## src/rtl/uart_dpi.sv

```systemverilog
// uart_dpi: 8-bit UART transceiver (start, 8 data LSB first, optional even parity, 1 stop).
// Define UART_DPI_PARITY_EN to add the even-parity bit in both directions.
module uart_dpi #(
    parameter int BAUD = 256000,
    parameter int FREQ = 100_000_000
) (
    input  logic       clk_i,
    input  logic       rst_i,
    output logic       tx_o,
    input  logic       rx_i,
    input  logic [7:0] tx_data_i,
    input  logic       tx_valid_i,
    output logic       tx_ready_o,
    output logic [7:0] rx_data_o,
    output logic       rx_valid_o,
    output logic       rx_frame_err_o,
    output logic       rx_parity_err_o
);

    localparam int CPB = FREQ / BAUD;
    localparam int CW  = $clog2(CPB + 1);

    generate
        if (CPB < 4) begin : g_cpb_check
            $error("uart_dpi: FREQ/BAUD must be at least 4 clocks per bit");
        end
    endgenerate

`ifdef UART_DPI_PARITY_EN
    localparam bit PAR_EN = 1'b1;
`else
    localparam bit PAR_EN = 1'b0;
`endif

    typedef enum logic [2:0] {
        ST_IDLE,
        ST_START,
        ST_DATA,
        ST_PARITY,
        ST_STOP
    } state_t;

    // ---------------- transmitter ----------------
    state_t          tx_state_reg;
    logic [CW-1:0]   tx_cnt_reg;
    logic [2:0]      tx_bit_reg;
    logic [7:0]      tx_shift_reg;
    logic            tx_par_reg;
    logic            tx_line_reg;
    logic            tx_ready_reg;
    logic            tx_bit_end;

    assign tx_bit_end = (tx_cnt_reg == CW'(CPB - 1));

    always_ff @(posedge clk_i) begin
        if (rst_i) begin
            tx_state_reg <= ST_IDLE;
            tx_cnt_reg   <= '0;
            tx_bit_reg   <= '0;
            tx_shift_reg <= '0;
            tx_par_reg   <= 1'b0;
            tx_line_reg  <= 1'b1;
            tx_ready_reg <= 1'b1;
        end else begin
            case (tx_state_reg)
                ST_IDLE: begin
                    if (tx_valid_i) begin
                        tx_shift_reg <= tx_data_i;
                        tx_par_reg   <= ^tx_data_i;
                        tx_line_reg  <= 1'b0;
                        tx_ready_reg <= 1'b0;
                        tx_cnt_reg   <= '0;
                        tx_state_reg <= ST_START;
                    end
                end
                ST_START: begin
                    if (tx_bit_end) begin
                        tx_cnt_reg   <= '0;
                        tx_bit_reg   <= '0;
                        tx_line_reg  <= tx_shift_reg[0];
                        tx_state_reg <= ST_DATA;
                    end else begin
                        tx_cnt_reg <= tx_cnt_reg + 1'b1;
                    end
                end
                ST_DATA: begin
                    if (tx_bit_end) begin
                        tx_cnt_reg <= '0;
                        if (tx_bit_reg == 3'd7) begin
                            if (PAR_EN) begin
                                tx_line_reg  <= tx_par_reg;
                                tx_state_reg <= ST_PARITY;
                            end else begin
                                tx_line_reg  <= 1'b1;
                                tx_state_reg <= ST_STOP;
                            end
                        end else begin
                            // shift register keeps the next bit at position 0
                            tx_bit_reg   <= tx_bit_reg + 1'b1;
                            tx_shift_reg <= {1'b0, tx_shift_reg[7:1]};
                            tx_line_reg  <= tx_shift_reg[1];
                        end
                    end else begin
                        tx_cnt_reg <= tx_cnt_reg + 1'b1;
                    end
                end
                ST_PARITY: begin
                    if (tx_bit_end) begin
                        tx_cnt_reg   <= '0;
                        tx_line_reg  <= 1'b1;
                        tx_state_reg <= ST_STOP;
                    end else begin
                        tx_cnt_reg <= tx_cnt_reg + 1'b1;
                    end
                end
                ST_STOP: begin
                    if (tx_bit_end) begin
                        tx_cnt_reg   <= '0;
                        tx_ready_reg <= 1'b1;
                        tx_state_reg <= ST_IDLE;
                    end else begin
                        tx_cnt_reg <= tx_cnt_reg + 1'b1;
                    end
                end
                default: begin
                    tx_cnt_reg   <= '0;
                    tx_line_reg  <= 1'b1;
                    tx_ready_reg <= 1'b1;
                    tx_state_reg <= ST_IDLE;
                end
            endcase
        end
    end

    assign tx_o       = tx_line_reg;
    assign tx_ready_o = tx_ready_reg;

    // ---------------- receiver ----------------
    state_t          rx_state_reg;
    logic [CW-1:0]   rx_cnt_reg;
    logic [2:0]      rx_bit_reg;
    logic [7:0]      rx_shift_reg;
    logic            rx_par_bit_reg;
    logic            rx_sync1_reg;
    logic            rx_sync2_reg;
    logic            rx_prev_reg;
    logic [7:0]      rx_data_reg;
    logic            rx_valid_reg;
    logic            rx_ferr_reg;
    logic            rx_perr_reg;

    always_ff @(posedge clk_i) begin
        if (rst_i) begin
            rx_state_reg   <= ST_IDLE;
            rx_cnt_reg     <= '0;
            rx_bit_reg     <= '0;
            rx_shift_reg   <= '0;
            rx_par_bit_reg <= 1'b0;
            rx_sync1_reg   <= 1'b1;
            rx_sync2_reg   <= 1'b1;
            rx_prev_reg    <= 1'b1;
            rx_data_reg    <= '0;
            rx_valid_reg   <= 1'b0;
            rx_ferr_reg    <= 1'b0;
            rx_perr_reg    <= 1'b0;
        end else begin
            rx_sync1_reg <= rx_i;
            rx_sync2_reg <= rx_sync1_reg;
            rx_prev_reg  <= rx_sync2_reg;
            rx_valid_reg <= 1'b0;
            case (rx_state_reg)
                ST_IDLE: begin
                    // count starts at 2 because the edge was already visible one cycle ago
                    if (!rx_sync2_reg && rx_prev_reg) begin
                        rx_cnt_reg   <= CW'(2);
                        rx_state_reg <= ST_START;
                    end
                end
                ST_START: begin
                    if (rx_cnt_reg == CW'(CPB / 2)) begin
                        rx_cnt_reg <= CW'(1);
                        rx_bit_reg <= '0;
                        rx_state_reg <= rx_sync2_reg ? ST_IDLE : ST_DATA;
                    end else begin
                        rx_cnt_reg <= rx_cnt_reg + 1'b1;
                    end
                end
                ST_DATA: begin
                    if (rx_cnt_reg == CW'(CPB)) begin
                        rx_cnt_reg   <= CW'(1);
                        rx_shift_reg <= {rx_sync2_reg, rx_shift_reg[7:1]};
                        if (rx_bit_reg == 3'd7) begin
                            rx_state_reg <= PAR_EN ? ST_PARITY : ST_STOP;
                        end else begin
                            rx_bit_reg <= rx_bit_reg + 1'b1;
                        end
                    end else begin
                        rx_cnt_reg <= rx_cnt_reg + 1'b1;
                    end
                end
                ST_PARITY: begin
                    if (rx_cnt_reg == CW'(CPB)) begin
                        rx_cnt_reg     <= CW'(1);
                        rx_par_bit_reg <= rx_sync2_reg;
                        rx_state_reg   <= ST_STOP;
                    end else begin
                        rx_cnt_reg <= rx_cnt_reg + 1'b1;
                    end
                end
                ST_STOP: begin
                    if (rx_cnt_reg == CW'(CPB)) begin
                        rx_cnt_reg   <= '0;
                        rx_valid_reg <= 1'b1;
                        rx_data_reg  <= rx_shift_reg;
                        rx_ferr_reg  <= !rx_sync2_reg;
                        rx_perr_reg  <= PAR_EN && (rx_par_bit_reg != (^rx_shift_reg));
                        rx_state_reg <= ST_IDLE;
                    end else begin
                        rx_cnt_reg <= rx_cnt_reg + 1'b1;
                    end
                end
                default: begin
                    rx_cnt_reg   <= '0;
                    rx_state_reg <= ST_IDLE;
                end
            endcase
        end
    end

    assign rx_data_o       = rx_data_reg;
    assign rx_valid_o      = rx_valid_reg;
    assign rx_frame_err_o  = rx_ferr_reg;
    assign rx_parity_err_o = rx_perr_reg;

endmodule

```

## config.mk

```make
export PLATFORM = asap7
export DESIGN_NAME = uart_dpi
export DESIGN_NICKNAME = d
export VERILOG_FILES = /design/src/rtl/uart_dpi.sv
export SDC_FILE = /design/constraint.sdc
export NUM_CORES = 1
export LEC_CHECK = 0
export ABC_AREA = 1
export BUFFER_PORTS_ARGS = -buffer_cell BUFx2_ASAP7_75t_R
export CAP_MARGIN = 0
export CORE_ASPECT_RATIO = 1.25
export CORE_MARGIN = 0.75
export CORE_UTILIZATION = 55
export CORNER = BC
export DETAILED_ROUTE_END_ITERATION = 12
export PLACE_DENSITY = 0.77
export SLEW_MARGIN = 10
export SYNTH_ARGS = -nofsm -noshare
export SYNTH_HDL_FRONTEND = slang
export SYNTH_SLANG_ARGS = --single-unit
```

## constraint.sdc

```tcl
# times in ps, capacitances in fF
create_clock -name clk_i -period 211 [get_ports clk_i]
set_input_delay 31.65 -clock clk_i [delete_from_list [all_inputs] [get_ports clk_i]]
set_output_delay 31.65 -clock clk_i [all_outputs]
set_load 5 [all_outputs]
```

==> results of run 1 <==
stage by stage:
| step | cell area (sq um) | instances | worst slack [ps] | utilization (%) | hold slack (ps) |
|---|---|---|---|---|---|
| 2_1_floorplan | 48.38 | 391 | 21.67 | - | 30.38 |
| 3_3_place_gp | 52.36 | 490 | 20.33 | 60.97 | 31.29 |
| 3_5_place_dp | 52.36 | 490 | 16.10 | 60.97 | 30.90 |
| 4_1_cts | 54.75 | 508 | 12.46 | 63.75 | 9.245 |
| 5_1_grt | 54.75 | 508 | 3.514 | 63.75 | 6.630 |
| 6_report | 54.75 | 508 | 11.37 | 63.75 | 10.47 |
layer usage:
layer,vias up,wire length [microns],share of wire [%],track usage (%)
M7,-,0,0,0
M6,0,0,0,0
M5,0,19,2.6,3.110
M4,22,34,4.7,2.080
M3,98,375,52,16.71
M2,1651,292,40,17.73
M1,1335,-,-,-
worst paths after layout:
check             slack [ps]       endpoint  cells after the start
setup / recovery          11  rx_bit_reg[0]                      7
hold / removal            10   rx_sync1_reg                      3
setup reg to reg          11  rx_bit_reg[0]                      7
hold reg to reg           32   rx_sync2_reg                      1
cell families after synthesis:
logic type | after synthesis
buffers and inverters | 78
AO/OA/AOI/OAI | 121
other | 1
flip-flops | 61
XOR/XNOR | 5
AND/OR/NAND/NOR | 125
placed cells by master, fill, tap and decap left out, types with 3 or more instances in the layout:
cell type | netlist | final
DFFHQNx1 | 61 | 61
INVx1 | 56 | 56
OA21x2 | 43 | 43
NOR2x1 | 41 | 41
BUFx2 | 8 | 35
AOI21x1 | 34 | 34
NAND2x1 | 23 | 23
AO21x1 | 23 | 23
OAI21x1 | 19 | 19
AND3x1 | 18 | 18
NAND3x1 | 15 | 15
AND2x2 | 14 | 14
BUFx3 | 3 | 12
INVx2 | 6 | 6
INVx3 | 3 | 4
NOR2x2 | 3 | 3
XOR2x2 | 3 | 3
NOR3x1 | 3 | 3
power breakdown:
part | internal [mW] | switching, mW | total (mW)
Clock | 0.258 | 0.173 | 0.431
Sequential | 0.486 | 0.0352 | 0.521
Combinational | 0.131 | 0.208 | 0.339
worst max-delay path: stages, from the launching register on:
cell	delay, ps
DFFHQNx1	55
NOR2x1	25
NAND2x1	28
AO21x1	24
AOI21x1	20
INVx2	15
OAI21x1	9
AOI21x1	9
final cells by class:
type	instances	area (sq um)	share of cell area, %
clock buffer	14	2.070	3.782
sequential	61	17.79	32.49
tap	76	2.216	4.048
multi-input combinational	251	26.42	48.26
clock inverter	2	0.1750	0.3196
timing repair buffer	38	3.018	5.513
inverter	65	3.018	5.513
tie	1	0.04374	0.07989
repair_timing:
action / CTS / global route
setup buffers: 0 / 0
hold buffers: 2 / 0
hold endpoints to repair: 2 / 0
gates resized for setup: 0 / 0
==> impl_metrics.json, run 1 <==
{
  "initial_utilization_pct": 56.33,
  "antenna_cells": 0,
  "gp_congestion": 0.5514,
  "p_leak_nw": 34.63,
  "finClkSkew_ps": 4.093,
  "synth_nets": 403,
  "syn_avg_cell_area_sq_um": 0.1237,
  "dpl.hpwl_microns": 566.1,
  "hold_violations": 0,
  "die_area_sq_um": 118.5,
  "finalCriticalPeriod_ps": 199.6,
  "period_share_pct": 94.61,
  "synth-seq-cells": 61,
  "hold_path_startpoint": "rx_i",
  "slew_headroom_pct": 81.43,
  "vias_per_cell": 6.114,
  "crit_start": "rx_state_reg[1]",
  "syn_area_sq_um": 48.38,
  "synthXorXnorAreaFrac_pct": 1.658,
  "cts_buffers": 9,
  "maxSlewViolCount": 0,
  "yosys.area_share.adder_pct": 0,
  "synth_common_cells": "61 x DFFHQNx1, 56 x INVx1, 43 x OA21x2",
  "rsz0062_at_grt": "false",
  "fmax_mhz": 5009,
  "cts.sinks": 61,
  "area_growth_pct": 13.17,
  "finalNetCount": 439,
  "grt_pass1_vias": 3035,
  "ios": 25,
  "cp-start-kind": "register",
  "die_h_microns": 11.99,
  "drt-total-wl_microns": 721,
  "synth-seq-area-share_pct": 36.77,
  "power_density_mw_per_mm2": 23570,
  "final_layout_size_suffix_gt1_share_pct": 30.56,
  "vias": 3106,
  "synth_compound_area_share_pct": 26.73,
  "cts_root_buf": "BUFx2",
  "drt_iter0_markers": 19,
  "synthSimpleGateAreaFrac_pct": 26.22,
  "synth.top_cell.area_share_pct": 36.77,
  "async_flop_share_pct": 0,
  "worst_pin_slew_ps": 59.43,
  "core_area_sq_um": 85.88,
  "clock_latency_ps": 46,
  "wire_per_inst_microns": 1.419,
  "tns_ps": 0,
  "irDropWorstVdd_v": 0.007614,
  "yosys_warnings": 1,
  "synth_top_area_cell": "DFFHQNx1",
  "first_pass_iters": 2,
  "dominantRegCellSynth": "DFFHQNx1",
  "antenna_left": 0,
  "max-clock-path-buffers": 2,
  "drcViolationCount": 0,
  "status": "completed",
  "synth_area_leaders": "DFFHQNx1 37%, OA21x2 9.1%, AOI21x1 8.2%, NOR2x1 7.4%, INVx1 5.1%",
  "synth_comb_area_leader": "compound AO/OA/AOI/OAI gates",
  "grt_max_degree": 21,
  "yosysMostFrequentCell": "DFFHQNx1",
  "ys_types": 29,
  "arrival_ps": 233,
  "critPathKind": "register to register",
  "crit_path_max_fanout": 6,
  "worstPathRequired_ps": 244,
  "setup_viol": 0,
  "fin_total_pwr_mw": 1.291,
  "syn_inst": 391,
  "h-tree-depth": 3,
  "r2r_start": "rx_state_reg[1]",
  "fillers": 488,
  "tritoncts": "done",
  "rows": 38,
  "end_kind": "register",
  "grtUsageTotal_pct": 8.132,
  "path_clk_slew_ps": 24,
  "grt_first_pass_wirelength_microns": 1285,
  "dieWidth_microns": 9.888,
  "cap_violations": 0,
  "port_buffers": 23,
  "hp-class": "primary input to register",
  "grt-ovfl-total": 0
}
(Power assumes the default switching activity.)
==> inputs of run 2 (changes only) <==
Clock period 211 ps to 250 ps, I/O delays scaled along.
==> run 2 against run 1 <==
Against the previous run: final area fell by 2.9%; global-route usage fell by 0.29 points; power fell by 24%; sequential share of layout area rose by 0.97 points; worst setup slack improved by 34 ps; via count fell by 1.6%; die area did not move; flip-flop and latch count did not move; non-clock buffer count fell by 9; clock power fell by 39%; final cell count fell by 2.4%.
==> impl_metrics.json, run 2 (synthesized netlist as in run 1, its figures left out) <==
{
  "status": "completed",
  "cap_violations": 0,
  "end_kind": "register",
  "initial_utilization_pct": 56.33,
  "worst_pin_slew_ps": 55.64,
  "setup_viol": 0,
  "cts_buffers": 9,
  "cp_slowest_cell": "DFFHQNx1",
  "h-tree-depth": 3,
  "rsz0062_at_grt": "false",
  "cp-start-kind": "register",
  "grt_max_degree": 22,
  "clockPowerShare_pct": 26.9,
  "grtUsageTotal_pct": 7.845,
  "p_comb_share_pct": 27.9,
  "path_clk_slew_ps": 21,
  "antenna_cells": 0,
  "finClkSkew_ps": 3.626,
  "dpl.hpwl_microns": 541.6,
  "pwr-share-seq_pct": 45.1,
  "final_cell_mix": "61 x DFFHQNx1, 56 x INVx1, 43 x OA21x2, 41 x NOR2x1, 34 x AOI21x1",
  "gp_congestion": 0.5410,
  "wire_per_inst_microns": 1.401,
  "finalNetCount": 430,
  "reg2reg_slack_ps": 45,
  "die_area_sq_um": 118.5,
  "cts_root_buf": "BUFx2",
  "finalCriticalPeriod_ps": 204.8,
  "rows": 38,
  "worst_hold_slack_ps": 5.493,
  "cts_resized": 0,
  "port_buffers": 23,
  "dieWidth_microns": 9.888,
  "first_pass_iters": 2,
  "cts_hold_buf": 0,
  "slew_headroom_pct": 82.61,
  "final_layout_size_suffix_gt1_share_pct": 28.57,
  "path_cells": "INVx1 -> AND3x1 -> OA21x2 -> AOI21x1 -> BUFx3 -> AOI21x1 -> OA21x2",
  "clock_latency_ps": 45,
  "hold_violations": 0,
  "antenna_left": 0,
  "vias_per_cell": 6.163,
  "worstPathRequired_ps": 288,
  "tns_ps": 0,
  "fmax_mhz": 4882,
  "p_leak_nw": 32.79,
  "area_growth_pct": 9.887,
  "fin_util_pct": 61.90,
  "drt-total-wl_microns": 695,
  "period_share_pct": 81.93,
  "mostFrequentLayoutCell": "DFFHQNx1",
  "tritoncts": "done",
  "dp.cells": 483,
  "grt_pass1_vias": 3027,
  "grt-ovfl-total": 0,
  "fin_cells": 496,
  "drcViolationCount": 0,
  "ios": 25,
  "vias": 3057,
  "power_switching_uw": 329.9,
  "switching_share_pct": 33.63,
  "crit_path_max_fanout": 7,
  "grt_first_pass_wirelength_microns": 1240,
  "fillers": 466,
  "core_area_sq_um": 85.88,
  "max-clock-path-buffers": 2,
  "post_cts.repair.setup_buffers": 0,
  "hp-class": "primary input to register",
  "maxSlewViolCount": 0,
  "power_density_mw_per_mm2": 18460,
  "p_int_uw": 651.2,
  "arrival_ps": 243,
  "drt_iter0_markers": 37,
  "cts.sinks": 61,
  "irDropWorstVdd_v": 0.004492,
  "critPathKind": "register to register",
  "die_h_microns": 11.99,
  "critical_path.max_stage_delay_ps": 51
}
==> run 2: cell count changes in the layout (fill, tap and decap cells not counted), sizes merged <==
| cell | before | now |
|---|---|---|
| INV | 67 | 65 |
| BUF | 52 | 42 |
==> run 2: final timing paths <==
check / startpoint / to / depth (start not counted)
min reg2reg: rx_sync1_reg / rx_sync2_reg / 1
max: tx_state_reg[1] / tx_shift_reg[0] / 7
max reg2reg: tx_state_reg[1] / tx_shift_reg[0] / 7
min: rx_i / rx_sync1_reg / 2
==> run 2: routing by layer <==
metal,routed length [microns],vias to the layer above,part of all wire [%],GRT usage (%)
M5,20,0,2.9,3.421
M6,0,0,0,0
M3,363,88,52,16.40
M4,32,22,4.6,1.535
M2,279,1633,40,16.84
M1,-,1314,-,-
M7,0,-,0,0
==> run 2: worst max-delay path, delay by kind of cell, from the launching register on <==
kind                   cells  cell delay, ps
AND/OR/NAND/NOR            1              31
AO/OA/AOI/OAI              4              72
buffers and inverters      2              43
flip-flops                 1              51
==> run 2: area by class of cell <==
type,count,area (sq um),area share (%)
repair buffers,29,2.202,4.142
multi-input cells,251,26.42,49.70
tie cells,1,0.04374,0.08228
clock buffers,13,1.473,2.770
well taps,76,2.216,4.169
flip-flops and latches,61,17.79,33.46
inverters,65,3.018,5.677
==> run 2: power by group through the flow <==
stage               registers (mW)  logic, mW  clock network (mW)
floorplan                    0.448      0.258                   0
global placement             0.457      0.272                   0
detailed placement           0.458      0.274                   0
CTS                          0.443      0.275               0.267
global route                 0.444      0.286               0.277
finish                       0.443      0.274               0.264
==> run 2: per-stage QoR <==
stage	setup slack, ps	instance area, sq um	total power, mW
after floorplan	60.67	48.38	0.7066
after global placement	47.95	51.69	0.7298
after detailed placement	42.84	51.69	0.7320
after CTS	45.36	53.16	0.9844
after global routing	35.09	53.16	1.008
final	45.18	53.16	0.9812
==> inputs of run 3 (changes only) <==
Settings changed: ABC_AREA 1 to 0, CORE_UTILIZATION 55 to 54, PLACE_DENSITY 0.77 to 0.79.
Clock period 250 ps to 170 ps, I/O delays scaled along.
==> run 3 against run 2 <==
Against the previous run: the flow now finishes with violations (negative setup slack); critical path depth unchanged; synthesized cell count decreased by 13%; highest routed layer unchanged; sequential power increased by 42%; area after synthesis decreased by 5.6%.
==> impl_metrics.json, run 3 <==
{
  "tritoncts": "done",
  "core_area_sq_um": 82.00,
  "finalCriticalPeriod_ps": 182.1,
  "area_growth_pct": 29.54,
  "async_flop_share_pct": 0,
  "cp_slowest_cell": "DFFHQNx2",
  "first_pass_iters": 4,
  "dominantRegCellSynth": "DFFHQNx1",
  "port_buffers": 23,
  "drt_iter0_markers": 53,
  "ios": 25,
  "grtUsageTotal_pct": 8.759,
  "finalNetCount": 455,
  "fillers": 389,
  "final_layout_size_suffix_gt1_share_pct": 49.89,
  "worstPathRequired_ps": 208,
  "reg2reg_slack_ps": -12,
  "cp_top_family": "simple AND/OR/NAND/NOR gates",
  "critical_path.max_stage_delay_ps": 53,
  "arrival_ps": 221,
  "m2_length_microns": 308,
  "cp-start-kind": "register",
  "synth_nets": 351,
  "maxSlewViolCount": 0,
  "antenna_cells": 0,
  "synth_top_area_cell": "DFFHQNx1",
  "synth_area_leaders": "DFFHQNx1 39%, OA211x2 7.9%, NAND2x1 7.5%, INVx1 3.4%, AOI211x1 3.1%",
  "crit_buf_inv": 2,
  "syn_inst": 339,
  "m4_length_microns": 38,
  "power_density_mw_per_mm2": 26340,
  "dpl.hpwl_microns": 570,
  "clock_latency_ps": 46,
  "fin_util_pct": 72.12,
  "final_cell_mix": "73 x BUFx3, 55 x DFFHQNx1, 37 x NAND2x1, 37 x BUFx2, 33 x INVx1",
  "cts.sinks": 61,
  "drcViolationCount": 0,
  "vias_per_cell": 6.284,
  "initial_utilization_pct": 55.67,
  "hold_path_startpoint": "tx_data_i[6]",
  "wl_m3_microns": 415,
  "reg2reg_to": "rx_shift_reg[2]",
  "p_leak_nw": 43.33,
  "yosysMostFrequentCell": "DFFHQNx1",
  "antenna_left": 0,
  "gp_congestion": 0.5414,
  "period_share_pct": 107.1,
  "synth-seq-cells": 61,
  "cap_violations": 0,
  "synth_common_cells": "61 x DFFHQNx1, 39 x NAND2x1, 36 x INVx1",
  "slew_headroom_pct": 79.57,
  "die_h_microns": 11.78,
  "h-tree-depth": 3,
  "grt_pass1_vias": 3284,
  "path_clk_slew_ps": 24,
  "syn_area_sq_um": 45.65,
  "reg2reg_depth": 7,
  "synth.top_cell.area_share_pct": 38.97,
  "critPathKind": "register to register",
  "finClkSkew_ps": 3.759,
  "fin_total_pwr_mw": 1.557,
  "vias": 3274,
  "dieWidth_microns": 9.723,
  "wire_per_inst_microns": 1.499,
  "worst_pin_slew_ps": 65.38,
  "hold_violations": 0,
  "cts_buffers": 9,
  "grt-ovfl-total": 0,
  "violations": "negative setup slack",
  "grt_first_pass_wirelength_microns": 1333,
  "irDropWorstVdd_v": 0.007482,
  "rsz0062_at_grt": "true",
  "fmax_mhz": 5490,
  "hold_end": "tx_shift_reg[6]",
  "syn_avg_cell_area_sq_um": 0.1347,
  "ys_types": 38,
  "status": "complete, but fails checks",
  "mostFrequentLayoutCell": "BUFx3",
  "fin_ws_ps": -12.14,
  "drt-total-wl_microns": 781,
  "yosys_warnings": 1,
  "path_cells": "NOR2x1 -> AND5x2 -> BUFx3 -> BUFx6f -> NAND3x2 -> NAND2x1 -> OA211x2",
  "die_area_sq_um": 114.5,
  "cts_root_buf": "BUFx2",
  "end_kind": "register",
  "crit_path_max_fanout": 8,
  "hold_depth": 4,
  "grt_max_degree": 26,
  "synth-seq-area-share_pct": 38.97,
  "setup_viol": 44,
  "hp-class": "primary input to register",
  "rows": 37,
  "r2r_start": "rx_cnt_reg[1]",
  "max-clock-path-buffers": 2
}
## run 3: worst reg2reg max path, stage by stage, from the launching register on
cell,delay [ps]
DFFHQNx2,53
NOR2x1,13
AND5x2,32
BUFx3,19
BUFx6f,12
NAND3x2,13
NAND2x1,14
OA211x2,20
## run 3: timing repair
item / CTS / global route
pin swaps: 10 / 10
endpoints found under the hold margin: 2 / 1
cloned: 1 / 0
resized for setup: 9 / 6
endpoints found under the setup margin: 44 / 50
hold buffers: 2 / 1
setup buffers: 7 / 6
## run 3: worst max path at each step
stage / startpoint / to / slack (ps) / cells past startpoint
detailed placement: rx_state_reg[1] / rx_cnt_reg[6] / -14 / 5
global placement: rx_state_reg[1] / rx_cnt_reg[6] / -12 / 5
CTS: rx_cnt_reg[1] / rx_data_o[4] / -10 / 6
finish: rx_cnt_reg[1] / rx_shift_reg[2] / -12 / 7
floorplan: rx_cnt_reg[3] / rx_cnt_reg[4] / -19 / 6
global route: rx_cnt_reg[1] / rx_shift_reg[2] / -16 / 7
## run 3: final cells by class
| type | count | area [sq um] | area share [%] |
|---|---|---|---|
| timing repair buffer | 112 | 10.15 | 17.16 |
| clock inverter | 1 | 0.1021 | 0.1726 |
| clock buffer | 14 | 1.706 | 2.885 |
| sequential | 61 | 17.88 | 30.23 |
| multi-input combinational | 222 | 25.49 | 43.10 |
| inverter | 36 | 1.618 | 2.737 |
| tap | 74 | 2.158 | 3.649 |
| tie | 1 | 0.04374 | 0.07396 |
## run 3: where the power goes
| part | total, mW | switching [mW] | internal, mW |
|---|---|---|---|
| sequential | 0.628 | 0.0348 | 0.593 |
| clock | 0.452 | 0.205 | 0.246 |
| combinational | 0.478 | 0.231 | 0.247 |
| total | 1.56 | 0.471 | 1.09 |
## run 3: metal layers
| metal | GRT usage (%) | part of all wire, % | vias to the layer above |
|---|---|---|---|
| M7 | 0 | 0 | - |
| M3 | 19.35 | 53 | 109 |
| M5 | 3.421 | 2.4 | 0 |
| M2 | 17.64 | 39 | 1758 |
| M4 | 1.986 | 4.9 | 17 |
| M1 | - | - | 1390 |
| M6 | 0 | 0 | 0 |
## run 3: cell families after synthesis
logic type | Yosys count | synth area share, %
and+or+nand+nor | 120 | 26.29
AOI/OAI and AO/OA | 90 | 23.70
DFF | 61 | 38.97
buffers and inverters | 56 | 7.090
xor gates and xnor gates | 11 | 3.865
other | 1 | 0.09582
## run 3: through the flow
step	setup WS, ps	hold slack (ps)	area [sq um]	TNS (ps)	instances
floorplan	-18.96	30.05	46.44	-405.4	339
global placement	-11.51	30.48	55.21	-199.4	489
detailed placement	-13.82	30.73	55.21	-307.8	489
CTS	-9.509	1.987	58.16	-184.2	514
global route	-15.92	6.726	59.14	-467.6	521
finish	-12.14	8.248	59.14	-292.1	521
